**src/rtl/verificare_cod_pkg.sv**
```systemverilog
// Shared definitions for the sequence-lock checker: symbol encoding,
// FSM state type and small compile-time helpers.
package pachet_cod;

    localparam int SYM_W = 3;

    // Symbol = {long, button[1:0]}, button in 1..3
    localparam logic [SYM_W-1:0] S1 = 3'b001;
    localparam logic [SYM_W-1:0] S2 = 3'b010;
    localparam logic [SYM_W-1:0] S3 = 3'b011;
    localparam logic [SYM_W-1:0] L1 = 3'b101;
    localparam logic [SYM_W-1:0] L2 = 3'b110;
    localparam logic [SYM_W-1:0] L3 = 3'b111;

    typedef enum logic [2:0] {
        ST_IDLE,
        ST_COLLECT,
        ST_CHECK,
        ST_OK,
        ST_FAIL,
        ST_LOCK
    } stare_t;

    // Number of bits needed to hold values 0..max_val (at least 1).
    function automatic int latime(input int max_val);
        int w;
        w = 1;
        for (int i = 1; i < 31; i++) begin
            if ((1 << i) <= max_val) w = i + 1;
        end
        return w;
    endfunction

    function automatic int maxim(input int a, input int b);
        return (a > b) ? a : b;
    endfunction

    // Pulse index 0..2 = short 1..3, 3..5 = long 1..3.
    function automatic logic [SYM_W-1:0] simbol_index(input int k);
        logic [1:0] b;
        b = 2'(k % 3 + 1);
        return {(k >= 3), b};
    endfunction

endpackage

```
**src/rtl/verificare_cod_codificator.sv**
```systemverilog
// Turns the six press pulses of one cycle into a symbol plus flags.
// More than one pulse in a cycle still yields one symbol, marked bad.
module codificator_simbol
    import pachet_cod::*;
(
    input  logic [5:0]       puls_i,   // {lung_3, lung_2, lung_1, scurt_3, scurt_2, scurt_1}
    output logic             valid_o,
    output logic             bad_o,
    output logic [SYM_W-1:0] sym_o
);

    logic [2:0] nr_puls;

    // Count active pulses and pick the symbol of the highest active one
    always_comb begin
        nr_puls = '0;
        sym_o   = '0;
        for (int k = 0; k < 6; k++) begin
            if (puls_i[k]) begin
                nr_puls = nr_puls + 3'd1;
                sym_o   = simbol_index(k);
            end
        end
    end

    assign valid_o = (nr_puls != 3'd0);
    assign bad_o   = (nr_puls > 3'd1);

endmodule

```
**src/rtl/verificare_cod.sv**
```systemverilog
// Sequence-lock checker: collects LEN press symbols, compares them to CODE
// and reports open / wrong / lockout, with a consecutive-failure lockout.
module verificare_cod
    import pachet_cod::*;
#(
    parameter int                     LEN         = 4,
    parameter logic [LEN*SYM_W-1:0]   CODE        = 12'b001_101_010_111,
    parameter int                     TIMEOUT     = 1000,
    parameter int                     HOLD        = 200,
    parameter int                     MAX_FAIL    = 3,
    parameter int                     LOCK_CYCLES = 5000
) (
    input  logic       clock,
    input  logic       reset,
    input  logic       scurt_1,
    input  logic       scurt_2,
    input  logic       scurt_3,
    input  logic       lung_1,
    input  logic       lung_2,
    input  logic       lung_3,
    output logic       deschis,
    output logic       gresit,
    output logic       blocat,
    output logic       ocupat,
    output logic [3:0] nr_simb
);

    localparam int W  = LEN * SYM_W;
    localparam int TW = latime(maxim(maxim(HOLD, LOCK_CYCLES), TIMEOUT));
    localparam int FW = latime(MAX_FAIL);

    logic             ev_valid;
    logic             ev_bad;
    logic [SYM_W-1:0] ev_sym;

    stare_t           stare_q, stare_d;
    logic [W-1:0]     shift_q, shift_d;
    logic             bad_q, bad_d;
    logic [3:0]       nr_q, nr_d;
    logic [TW-1:0]    idle_q, idle_d;
    logic [TW-1:0]    timer_q, timer_d;
    logic [FW-1:0]    fail_q, fail_d;
    logic             esec;

    codificator_simbol u_cod (
        .puls_i  ({lung_3, lung_2, lung_1, scurt_3, scurt_2, scurt_1}),
        .valid_o (ev_valid),
        .bad_o   (ev_bad),
        .sym_o   (ev_sym)
    );

    // State and datapath registers, cleared asynchronously
    always_ff @(posedge clock or posedge reset) begin
        if (reset) begin
            stare_q <= ST_IDLE;
            shift_q <= '0;
            bad_q   <= 1'b0;
            nr_q    <= '0;
            idle_q  <= '0;
            timer_q <= '0;
            fail_q  <= '0;
        end else begin
            stare_q <= stare_d;
            shift_q <= shift_d;
            bad_q   <= bad_d;
            nr_q    <= nr_d;
            idle_q  <= idle_d;
            timer_q <= timer_d;
            fail_q  <= fail_d;
        end
    end

    // Next-state logic: collection, comparison, result hold and lockout
    always_comb begin
        stare_d = stare_q;
        shift_d = shift_q;
        bad_d   = bad_q;
        nr_d    = nr_q;
        idle_d  = idle_q;
        timer_d = timer_q;
        fail_d  = fail_q;
        esec    = 1'b0;

        case (stare_q)
            ST_IDLE, ST_COLLECT: begin
                // A timeout beats a press arriving in the same cycle
                if (stare_q == ST_COLLECT && idle_q >= TW'(TIMEOUT)) begin
                    esec = 1'b1;
                end else if (ev_valid) begin
                    // Shift register is zero in IDLE, so the same shift
                    // serves as "store first symbol"
                    shift_d = (shift_q << SYM_W) | W'(ev_sym);
                    bad_d   = bad_q | ev_bad;
                    nr_d    = nr_q + 4'd1;
                    idle_d  = TW'(1);
                    stare_d = (nr_q + 4'd1 == 4'(LEN)) ? ST_CHECK : ST_COLLECT;
                end else if (stare_q == ST_COLLECT && idle_q < TW'(TIMEOUT)) begin
                    idle_d = idle_q + TW'(1);
                end
            end

            ST_CHECK: begin
                if (!bad_q && shift_q == CODE) begin
                    stare_d = ST_OK;
                    fail_d  = '0;
                    timer_d = '0;
                    nr_d    = '0;
                    shift_d = '0;
                    bad_d   = 1'b0;
                end else begin
                    esec = 1'b1;
                end
            end

            ST_OK, ST_FAIL: begin
                if (timer_q == TW'(HOLD - 1)) begin
                    stare_d = ST_IDLE;
                end else begin
                    timer_d = timer_q + TW'(1);
                end
            end

            ST_LOCK: begin
                if (timer_q == TW'(LOCK_CYCLES - 1)) begin
                    stare_d = ST_IDLE;
                end else begin
                    timer_d = timer_q + TW'(1);
                end
            end

            default: stare_d = ST_IDLE;
        endcase

        // Failed entry (mismatch, bad symbol or timeout). The collected
        // symbols are dropped right away so the count reads 0 while the
        // result or lockout is shown.
        if (esec) begin
            timer_d = '0;
            nr_d    = '0;
            shift_d = '0;
            bad_d   = 1'b0;
            if (fail_q == FW'(MAX_FAIL - 1)) begin
                stare_d = ST_LOCK;
                fail_d  = '0;
            end else begin
                stare_d = ST_FAIL;
                fail_d  = fail_q + FW'(1);
            end
        end
    end

    assign deschis = (stare_q == ST_OK);
    assign gresit  = (stare_q == ST_FAIL);
    assign blocat  = (stare_q == ST_LOCK);
    assign ocupat  = (stare_q == ST_COLLECT) || (stare_q == ST_CHECK);
    assign nr_simb = nr_q;

endmodule

```
**config.mk**
```make
export PLATFORM = ihp-sg13g2
export DESIGN_NAME = verificare_cod
export DESIGN_NICKNAME = d
export VERILOG_FILES = /design/src/rtl/verificare_cod_pkg.sv /design/src/rtl/verificare_cod_codificator.sv /design/src/rtl/verificare_cod.sv
export SDC_FILE = /design/constraint.sdc
export NUM_CORES = 1
export LEC_CHECK = 0
export BUFFER_PORTS_ARGS = -buffer_cell sg13g2_buf_2
export CORE_UTILIZATION = 40
export DETAILED_ROUTE_END_ITERATION = 8
export GPL_TIMING_DRIVEN = 0
export HOLD_SLACK_MARGIN = 0.08
export MAX_ROUTING_LAYER = Metal4
export REMOVE_ABC_BUFFERS = 1
export SYNTH_ARGS = -nofsm -noshare
export SYNTH_HDL_FRONTEND = slang
export SYNTH_SLANG_ARGS = --single-unit
export TNS_END_PERCENT = 50
```
**constraint.sdc**
```tcl
create_clock -name clock -period 3.6 [get_ports clock]
set_input_delay 0 -clock clock [delete_from_list [all_inputs] [get_ports clock]]
set_output_delay 0 -clock clock [all_outputs]
set_load 0.1 [all_outputs]
```
# After elaboration in Yosys (flattened, before gate mapping)
# Index checks and enable logic that the tools add are counted.
# totals
regBits	48
inputBits	8
out_inout_bits	8
word_cells	107
# op_classes
add_sub_neg	9
n_lt_le_gt_ge	3
n_eq_ne	17
n_mux	49
n_bitwise	3
n_reduce_logical	19
# ops
operator	count
$mux W13	6
$mux W12	4
$mux W3	14
$pmux W13 S3	1
$add A13 B1 Y13 const B	2
$pmux W12 S2	1
$ne A3 B3 Y1 const B	6
$mux W4	4
$mux W2	7
$eq A13 B13 Y1 const B	1
$eq A13 B8 Y1 const B	1
$ge A13 B10 Y1 const B	1
$lt A13 B10 Y1 const B	1
$add A3 B1 Y3 const B	4
$eq A12 B10 Y1 const B	1
$or A12 B3 Y12	1
$pmux W3 S4	1
$mux W1	8
$pmux W4 S2	1
$reduce_and A4 Y1	2
$eq A3 B2 Y1 const B	2
$eq A3 B3 Y1 const B	2
$reduce_bool A2 Y1	3
$reduce_bool A3 Y1	2
20 further kinds	24

# Longest topological paths before layout
# Gate-level depths: netlist of run 1.
# logic_depth
word_depth	17
mapped_depth	9
depth_no_buf	6

# Hierarchy
# A second synthesis of run 1 with hierarchy kept.
# unflattened
hier_cells	320
area_unflattened_um2	4863.5
# modules_own_cells
module	instances	cells_each	area_each_um2	seq_area_each_um2
verificare_cod	1	302	4689.3	2351.5
codificator_simbol	1	18	174.2	0.0

# Worst setup path after synthesis of run 1
# Ideal clock, no wire load.
# synth_path
path_kind	register -> register
start	register stare_q[0]
end	register timer_q[0]
setup_time_ns	0.124
arrival_time_ns	1.527
t_required_ns	3.476
path_slack_ns	1.949
path_stages_with_launch	7
path_buffers	2
synth_period_minus_slack_ns	1.651
path_cell_list	dfrbpq_1 buf_8 xnor2_1 nor2_1 nor2b_1 buf_1 nor2_1
# synth_via
elab_chain_cells	6
word_cells_on_any_way	18
cone_classes	eq/ne (8); mux (4); reduce/logical (6)
# synth_lines
element	line	text
start, declared	verificare_cod.sv:36	stare_t stare_q, stare_d;
start signal, assigned	verificare_cod.sv:63	stare_q <= stare_d;
$eq A3 B1 Y1	verificare_cod.sv:84, verificare_cod.sv:87	
$logic_and A1 B1 Y1	verificare_cod.sv:87	if (stare_q == ST_COLLECT && idle_q >= TW'(TIMEOUT)) begin
$mux W1	verificare_cod.sv:87	
$pmux W1 S2	verificare_cod.sv:84	case (stare_q)
$ne A3 B3 Y1 (no source line) / $reduce_bool A4 Y1 (equally long branches)	--	
$reduce_and A4 Y1 (no source line)	--	
end signal, assigned	verificare_cod.sv:68	timer_q <= timer_d;
end, declared	verificare_cod.sv:41	logic [TW-1:0] timer_q, timer_d;
# Parallel ways exist; a longest one is shown, timed or not.
# A chain may end at the register's enable or synchronous reset.

# Final worst setup path of run 1
# layout_path
start	register stare_q[0]
end	register bad_q
# layout_via
elab_chain_cells	6
word_cells_on_any_way	14
cone_classes	eq/ne (5); mux (4); reduce/logical (5)
# layout_lines
element	line	text
$eq A3 B1 Y1	verificare_cod.sv:84, verificare_cod.sv:87	
$logic_and A1 B1 Y1	verificare_cod.sv:87	
$mux W1	verificare_cod.sv:87	
$pmux W1 S2	verificare_cod.sv:84	
$ne A3 B3 Y1 (no source line) / $reduce_bool A3 Y1 (equally long branches)	--	
$reduce_and A4 Y1 (no source line)	--	
end signal, assigned	verificare_cod.sv:57	bad_q <= 1'b0;
end signal, assigned	verificare_cod.sv:65	bad_q <= bad_d;
end, declared	verificare_cod.sv:38	logic bad_q, bad_d;
# Parallel ways exist; a longest one is shown, timed or not.

==> impl_metrics.yaml, run 1 <==
synthesis:
  synth.ff_latch_count: 48
  synth-xor-area-share_pct: 2.46
  synth.mux.area_fraction_pct: 1.15
  synth.lib_cells_used.distinct: 36
  syn_area_um2: 4710
  simple_gate_area_share_of_the_yosys_netlist_pct: 23.5
  synth_comb_area_leader: "simple AND/OR/NAND/NOR gates"
  synth_flop_cell: "sg13g2_dfrbpq_1"
  synth_largest_type_area_fraction_pct: 49.9
  synthesis.yosys.warnings: 1
  yosysSeqAreaShare_pct: 49.9
  postSynthAreaPerCell_um2: 16.0
  netlist_top_cells_area: "sg13g2_dfrbpq_1 (50%), sg13g2_o21ai_1 (6.9%), sg13g2_a21oi_1 (3.8%)"
  synth_top_cell_by_area: "sg13g2_dfrbpq_1"
  area_fraction_in_compound_gates_after_synthesis_pct: 16.2
  synth_cells: 294
worst_setup_path:
  timing.setup.critical_path_class: "reg2reg"
  cell_type_group_with_the_largest_total_delay_on_the_critical_path: "buffers and inverters"
  worst-endpoint-required_ns: 3.71
  worst_path_largest_cell_delay_ns: 0.41
  arrival_ns: 1.76
  cp_cell_sequence: "buf_1, inv_1, o21ai_1, nand2_1, o21ai_1, dlygate4sd3_1"
  startpoint_type: "flip-flop"
  worst-path-max-fanout: 8
  worst_path_max_delay_cell: "sg13g2_o21ai_1"
  worst-r2r-setup-slack_ns: 1.95
  path_buf_inv: 3
  worst_setup_path_end_kind: "flip-flop"
  timing.critical_path.mode_cell: "sg13g2_o21ai_1"
clocking:
  cts_made_buffers: 9
  cts_root_buffer: "sg13g2_buf_4"
  cts-root-to-sink-buffers: 2
  clk_pin_slew_ns: 0.05
  clock_sink_count: 48
  clk-insertion-delay-late_ns: 0.23
  htree_num_levels: 3
  cts_tree: "built"
  post_cts_resize_count: 0
grt:
  grt_pass1_wl_um: 12800
  initial_antenna_violation_count: 0
  grt_overflow: 0
  number_of_global_route_vias_before_repair: 2171
  grt_usage_pct: 7.60
  grt_max_degree: 9
sta:
  timing.final.crit_period_ns: 1.65
  rsz0062_at_grt: "no"
  clock.fmax_mhz: 605
  slew_headroom_pct: 81.4
  tightestPinTransition_ns: 0.466
  drv_fanout: 0
  timing.final.max_slew_violations: 0
  worst_case_setup_margin_in_the_final_layout_ns: 1.95
  report.final.hold_viol_count: 0
  final.period_utilization_pct: 45.9
  setup_tns_ns: 0
  final.setup_skew_ns: 0.00800
  setup_viol_count_final: 0
pwr:
  post-layout-total-power_mw: 0.938
  total_leakage_power_nw: 418
  worst_ir_drop_vdd_mv: 4.40
  power_density_nw_per_um2: 186
routing:
  1st_pass_router_iterations: 4
  finalWirelength_um: 7760
  ant_nets: 0
  dr_total_vias: 2140
  detail_route.vias_per_cell: 6.41
  remaining_drc_errors: 0
  drt_iter0_drc: 84
  wl_per_cell_um: 23.2
layout:
  post-route-util_pct: 44.2
  layout_common_cells: "sg13g2_dfrbpq_1 (48), sg13g2_o21ai_1 (36), sg13g2_inv_1 (25), sg13g2_nor2_1 (25), sg13g2_buf_1 (22)"
  final_area_um2: 5050
  mostFrequentLayoutCell: "sg13g2_dfrbpq_1"
  layout_overhead_on_the_synthesized_area_pct: 7.24
  num_antenna_cells: 0
  ratio_of_cells_with_drive_above_1_in_the_final_layout_pct: 10.2
  final_net_count: 344
floorplanning:
  standard_cell_row_count: 28
  die-width_um: 144
  die_height_um: 144
  die-area_um2: 20600
  nWellTaps: 0
  io_pins: 16
  effective_utilization_at_floorplan_pct: 41.2
  placeableCoreArea_um2: 11400
placement:
  io_buffer_count: 15
  hpwl_um: 5730
  dpl_cell_area_um2: 4830
  dp_worst_setup_slack_ns: 2.04
  gp_congestion: 0.569
status:
  run_status: "finished clean"
run:
  maxCapViolCount: 0
min_path:
  min-delay-path-class: "in2async"
==> layer usage <==
layer	track usage [%]	wire length [µm]
Metal5	-	0
Metal3	8.55	3460
Metal4	0	87
Metal2	14.0	4210
==> area by class of cell <==
| class | count | area [µm²] |
|---|---|---|
| inverters | 25 | 136 |
| flip-flops and latches | 48 | 2350 |
| clock buffers | 9 | 131 |
| multi-input cells | 209 | 2040 |
| repair buffers | 43 | 394 |
| fillers | 699 | 6380 |
==> cell families (layout without fill, tap and decap cells) <==
| logic type | after synthesis | in the layout |
|---|---|---|
| flops | 48 | 48 |
| buf+inv | 37 | 77 |
| xor+xnor | 8 | 8 |
| simple gates | 120 | 120 |
| mux | 3 | 3 |
| compound gates | 78 | 78 |
==> where the power goes <==
group	switching [mW]	internal (mW)
clock network	0.113	0.0920
logic	0.0128	0.00829
registers	0.000173	0.711
==> final timing paths <==
kind,start,endpoint,depth (start not counted)
worst max-delay path,stare_q[0]$_DFFE_PP0P_,bad_q$_DFFE_PP0P_,6
worst max register to register,stare_q[0]$_DFFE_PP0P_,bad_q$_DFFE_PP0P_,6
min in group clock,scurt_3,shift_q[0]$_DFFE_PP0P_,5
max in group asynchronous,reset,nr_simb[0]$_DFFE_PP0P_,5
worst min-delay path,reset,timer_q[8]$_DFFE_PP0P_,3
worst min register to register,idle_q[10]$_DFFE_PP0P_,idle_q[10]$_DFFE_PP0P_,1
==> registers in the layout (all words and copies together), names as in the netlist <==
register	cells
idle_q	13
nr_simb	4
timer_q	13
shift_q	12
fail_q	2
stare_q	3
bad_q	1
==> cell usage after synthesis (2+ instances only) <==
master and count:
sg13g2_nor3_1 5, sg13g2_or2_1 6, sg13g2_nand3_1 14, sg13g2_inv_1 25
sg13g2_nor2b_1 5, sg13g2_nand4_1 4, sg13g2_buf_1 2, sg13g2_nor2_1 25
sg13g2_xnor2_1 8, sg13g2_nand2_1 21, sg13g2_dfrbpq_1 48, sg13g2_and2_1 9
sg13g2_o21ai_1 36, sg13g2_nand2b_1 6, sg13g2_or3_1 3, sg13g2_and3_1 2
sg13g2_mux2_1 3, sg13g2_nand3b_1 5, sg13g2_a21o_1 7, sg13g2_buf_2 4
sg13g2_a22oi_1 14, sg13g2_buf_8 5, sg13g2_nor4_1 4, sg13g2_nand2_2 2
sg13g2_a21oi_1 20
==> per-stage QoR <==
| step | hold slack, ns | cells |
|---|---|---|
| 5_1_grt | 0.134 | 334 |
| 6_report | 0.125 | 334 |
| 3_3_place_gp | 0.221 | 297 |
| 4_1_cts | 0.110 | 334 |
| 3_5_place_dp | 0.222 | 319 |
| 2_1_floorplan | 0.126 | 282 |
==> worst reg2reg max path: cells and delay by family, from the launching register on <==
| kind | cells | stage delay (ns) |
|---|---|---|
| simple gates | 1 | 0.13 |
| compound gates | 2 | 0.47 |
| buf+inv | 3 | 0.74 |
| flops | 1 | 0.20 |
==> repair_timing <==
| item | CTS | global route |
|---|---|---|
| endpoints found under the hold margin | 4 | 0 |
| hold buffers | 6 | 0 |
| setup buffers | 0 | 0 |
Note: power is estimated with default switching activity, not from simulation.
==> run 2, diff against run 1 <==
==> constraint.sdc (replaced) <==
create_clock -name clock -period 1.5 [get_ports clock]
set_input_delay 0 -clock clock [delete_from_list [all_inputs] [get_ports clock]]
set_output_delay 0 -clock clock [all_outputs]
set_load 0.1 [all_outputs]
==> impl_metrics.yaml, run 2 (synthesized netlist as in run 1, its figures left out) <==
placement:
  io_buffer_count: 15
  hpwl_um: 5730
  gp_congestion: 0.569
routing:
  remaining_drc_errors: 0
  wl_per_cell_um: 23.0
  ant_nets: 0
  drt_iter0_drc: 99
  1st_pass_router_iterations: 4
  detail_route.vias_per_cell: 6.32
  finalWirelength_um: 7940
  dr_total_vias: 2185
pwr:
  post-layout-total-power_mw: 2.25
  worst_ir_drop_vdd_mv: 10.6
  power_density_nw_per_um2: 435
  total_leakage_power_nw: 410
sta:
  rsz0062_at_grt: "no"
  setup_viol_count_final: 0
  tightestPinTransition_ns: 0.258
  setup_tns_ns: 0
  drv_fanout: 0
  timing.final.crit_period_ns: 1.41
  clock.fmax_mhz: 709
  final.setup_skew_ns: 0.00589
  timing.final.max_slew_violations: 0
  slew_headroom_pct: 89.7
  report.final.hold_viol_count: 0
  final.period_utilization_pct: 94.0
grt:
  grt_overflow: 0
  global_route.usage.metal4_pct: 0
  initial_antenna_violation_count: 0
  grt.metal3_usage_pct: 8.59
  grt_max_usage_layer: "Metal2"
  grt_pass1_wl_um: 13000
  number_of_global_route_vias_before_repair: 2201
  grt_usage_pct: 7.75
  grt_use_metal2_pct: 14.4
  grt_max_degree: 9
clocking:
  cts_tree: "built"
  cts_made_buffers: 9
  clk_pin_slew_ns: 0.04
  cts-root-to-sink-buffers: 2
  clock_sink_count: 48
  htree_num_levels: 3
  clk-insertion-delay-late_ns: 0.23
  cts_root_buffer: "sg13g2_buf_4"
worst_setup_path:
  startpoint_type: "flip-flop"
  critical_path.startpoint: "idle_q[8]$_DFFE_PP0P_"
  worst-endpoint-required_ns: 1.61
  timing.setup.critical_path_class: "reg2reg"
  worst_setup_path_end_kind: "flip-flop"
  worstReg2RegStart: "idle_q[8]$_DFFE_PP0P_"
  worst-path-max-fanout: 8
  arrival_ns: 1.52
floorplanning:
  die_height_um: 144
  effective_utilization_at_floorplan_pct: 41.2
  die-area_um2: 20600
  die-width_um: 144
  io_pins: 16
  placeableCoreArea_um2: 11400
  nWellTaps: 0
  standard_cell_row_count: 28
layout:
  final_net_count: 356
  num_antenna_cells: 0
  layout_overhead_on_the_synthesized_area_pct: 9.70
  mostFrequentLayoutCell: "sg13g2_dfrbpq_1"
  ratio_of_cells_with_drive_above_1_in_the_final_layout_pct: 11.8
  largestRegisters: "idle_q x13, timer_q x13, shift_q x12"
  number_of_fill_cells: 702
  layout_common_cells: "sg13g2_dfrbpq_1 (47), sg13g2_o21ai_1 (36), sg13g2_buf_1 (30), sg13g2_inv_1 (25), sg13g2_nor2_1 (25)"
min_path:
  timing.hold.worst.start: "scurt_2"
  min-delay-path-class: "in2reg"
status:
  run_status: "finished clean"
run:
  maxCapViolCount: 0
## run 2: worst paths after layout
path	to	slack (ns)	cells after the start
worst min-delay path	shift_q[1]$_DFFE_PP0P_	0.12	5
worst max register to register	shift_q[9]$_DFFE_PP0P_	0.09	9
worst max-delay path	shift_q[9]$_DFFE_PP0P_	0.09	9
max in group asynchronous	timer_q[5]$_DFFE_PP0P_	0.80	5
worst min register to register	idle_q[10]$_DFFE_PP0P_	0.28	1
min in group asynchronous	timer_q[8]$_DFFE_PP0P_	0.13	3
## run 2: timing repair
item	CTS	global route
endpoints found under the hold margin	4	0
endpoints found under the setup margin	8	21
cloned	0	0
setup buffers	2	11
gates resized for setup	1	7
hold buffers	5	0
pin swaps	1	6
## run 2: power breakdown
group / switching [mW] / internal (mW)
Clock: 0.271 / 0.221
Combinational: 0.0314 / 0.0199
Sequential: 0.000411 / 1.71
## run 2: layout make-up
type                    instances  area, µm²  share of cell area, %
multi-input cells             209       2040                   39.5
repair buffers                 55        506                   9.79
flip-flops and latches         48       2350                   45.5
clock buffers                   9        131                   2.53
inverters                      25        136                   2.63
## run 2: critical path, stage by stage (launching register included)
cell	delay, ns
sg13g2_dfrbpq_1	0.22
sg13g2_nand4_1	0.14
sg13g2_o21ai_1	0.18
sg13g2_a21o_1	0.17
sg13g2_buf_2	0.14
sg13g2_nor2b_1	0.06
sg13g2_buf_1	0.13
sg13g2_buf_4	0.12
sg13g2_a22oi_1	0.10
sg13g2_inv_1	0.04
## run 2: stage by stage
step	cells	util (%)	setup WS, ns	hold WS (ns)	area (µm²)
2_1_floorplan	282	-	-0.412	0.126	4530
3_3_place_gp	297	40.8	-0.405	0.221	4670
3_5_place_dp	319	42.2	-0.0562	0.222	4830
4_1_cts	335	44.2	0.0170	0.111	5050
5_1_grt	346	45.2	0.00673	0.134	5170
6_report	346	45.2	0.0904	0.121	5170
## run 2: metal layers
layer	part of all wire, %	wire, µm
Metal5	0	0
Metal4	1.2	97
Metal3	44	3500
Metal2	55	4350
==> run 3, diff against run 2 <==
==> constraint.sdc (replaced) <==
create_clock -name clock -period 1.5 [get_ports clock]
set_input_delay 0.075 -clock clock [delete_from_list [all_inputs] [get_ports clock]]
set_output_delay 0.075 -clock clock [all_outputs]
set_load 0.1 [all_outputs]
==> impl_metrics.yaml, run 3 (synthesized netlist as in run 1, its figures left out) <==
grt:
  number_of_global_route_vias_before_repair: 2179
  grt_pass1_wl_um: 12800
  grt_max_degree: 9
  initial_antenna_violation_count: 0
  grt_overflow: 0
  grt_usage_pct: 7.61
clocking:
  cts_made_buffers: 9
  clk-insertion-delay-late_ns: 0.23
  clock_sink_count: 48
  clk_pin_slew_ns: 0.04
  cts_root_buffer: "sg13g2_buf_4"
  cts_tree: "built"
  htree_num_levels: 3
  cts-root-to-sink-buffers: 2
layout:
  final_net_count: 352
  layout_overhead_on_the_synthesized_area_pct: 8.31
  number_of_fill_cells: 704
  ratio_of_cells_with_drive_above_1_in_the_final_layout_pct: 12.0
  num_antenna_cells: 0
  largestRegisters: "idle_q x13, timer_q x13, shift_q x12"
  final_cell_count_without_fillers: 342
  mostFrequentLayoutCell: "sg13g2_dfrbpq_1"
  layout_common_cells: "sg13g2_dfrbpq_1 (47), sg13g2_o21ai_1 (36), sg13g2_buf_1 (30), sg13g2_inv_1 (25), sg13g2_nor2_1 (25)"
pwr:
  power_density_nw_per_um2: 439
  worst_ir_drop_vdd_mv: 10.6
  post-layout-total-power_mw: 2.24
  total_leakage_power_nw: 413
floorplanning:
  io_pins: 16
  nWellTaps: 0
  effective_utilization_at_floorplan_pct: 41.2
  die-width_um: 144
  die-area_um2: 20600
  placeableCoreArea_um2: 11400
  die_height_um: 144
  standard_cell_row_count: 28
sta:
  final.period_utilization_pct: 93.4
  final.setup_skew_ns: 0.00595
  rsz0062_at_grt: "no"
  setup_viol_count_final: 0
  tightestPinTransition_ns: 0.259
  drv_fanout: 0
  timing.final.crit_period_ns: 1.40
  slew_headroom_pct: 89.7
  setup_tns_ns: 0
  report.final.hold_viol_count: 0
  clock.fmax_mhz: 714
  timing.final.max_slew_violations: 0
routing:
  wl_per_cell_um: 22.8
  remaining_drc_errors: 0
  finalWirelength_um: 7780
  route.layer.metal2.wl_um: 4250
  dr_total_vias: 2160
  1st_pass_router_iterations: 4
  routed-wl-metal3_um: 3450
  ant_nets: 0
  drt_iter0_drc: 89
  metal4_wirelength_um: 81
  detail_route.vias_per_cell: 6.32
placement:
  hpwl_um: 5730
  gp_congestion: 0.569
  post-place-cells: 319
  io_buffer_count: 15
worst_setup_path:
  worst_setup_path_end_kind: "flip-flop"
  startpoint_type: "flip-flop"
  arrival_ns: 1.52
  worst-path-max-fanout: 8
  timing.setup.critical_path_class: "reg2reg"
  worst-endpoint-required_ns: 1.61
min_path:
  min-delay-path-class: "in2reg"
status:
  run_status: "finished clean"
run:
  maxCapViolCount: 0
[run 3: cell types whose count changed in the layout (fill, tap and decap cells not counted), sizes merged]
cell         change
dlygate4sd3      -4
[run 3: stage by stage]
| stage | instance area, µm² | util [%] | setup WS (ns) | hold slack [ns] |
|---|---|---|---|---|
| floorplan | 4530 | - | -0.412 | 0.201 |
| global placement | 4670 | 40.8 | -0.480 | 0.264 |
| detailed placement | 4830 | 42.2 | -0.0562 | 0.267 |
| CTS | 4990 | 43.7 | 0.0170 | 0.102 |
| global route | 5110 | 44.7 | 0.00672 | 0.113 |
| finish | 5110 | 44.7 | 0.0996 | 0.110 |
[run 3: report_power, final]
part | internal (mW) | switching, mW
sequential | 1.71 | 0.000407
combinational | 0.0147 | 0.0298
clock | 0.221 | 0.271
total | 1.94 | 0.301
[run 3: what timing repair did]
item	4_1_cts	5_1_grt
hold buffers	1	0
setup endpoints to repair	8	21
setup buffers	2	11
resized for setup	1	7
hold endpoints to repair	1	0
pin swaps	1	6
gates cloned	0	0
[run 3: cell type report]
cell class	count	area [µm²]	area share, %
sequential	48	2350	46.1
multi-input combinational	209	2040	40.0
timing repair buffer	51	441	8.64
inverter	25	136	2.67
clock buffer	9	131	2.56
[run 3: metal layers]
metal,vias up,share of wire [%],global-route usage (%)
Metal3,21,44,8.55
Metal1,1151,-,-
Metal4,0,1.0,0
Metal5,-,0,-
Metal2,988,55,14.0
[run 3: worst max-delay path, stage by stage, from the launching register on]
cell             delay (ns)
sg13g2_dfrbpq_1        0.22
sg13g2_nand4_1         0.14
sg13g2_o21ai_1         0.18
sg13g2_a21o_1          0.17
sg13g2_buf_2           0.14
sg13g2_nor2b_1         0.06
sg13g2_buf_1           0.13
sg13g2_buf_4           0.12
sg13g2_a22oi_1         0.10
sg13g2_inv_1           0.04
[run 3: final timing paths]
| path | end | startpoint | slack (ns) | depth (start not counted) |
|---|---|---|---|---|
| max | shift_q[9]$_DFFE_PP0P_ | idle_q[8]$_DFFE_PP0P_ | 0.1 | 9 |
| min | shift_q[2]$_DFFE_PP0P_ | lung_3 | 0.11 | 3 |
| max reg2reg | shift_q[9]$_DFFE_PP0P_ | idle_q[8]$_DFFE_PP0P_ | 0.1 | 9 |
| min reg2reg | idle_q[10]$_DFFE_PP0P_ | idle_q[10]$_DFFE_PP0P_ | 0.28 | 1 |
| max in group asynchronous | timer_q[5]$_DFFE_PP0P_ | reset | 0.72 | 5 |
| min in group asynchronous | timer_q[8]$_DFFE_PP0P_ | reset | 0.20 | 3 |
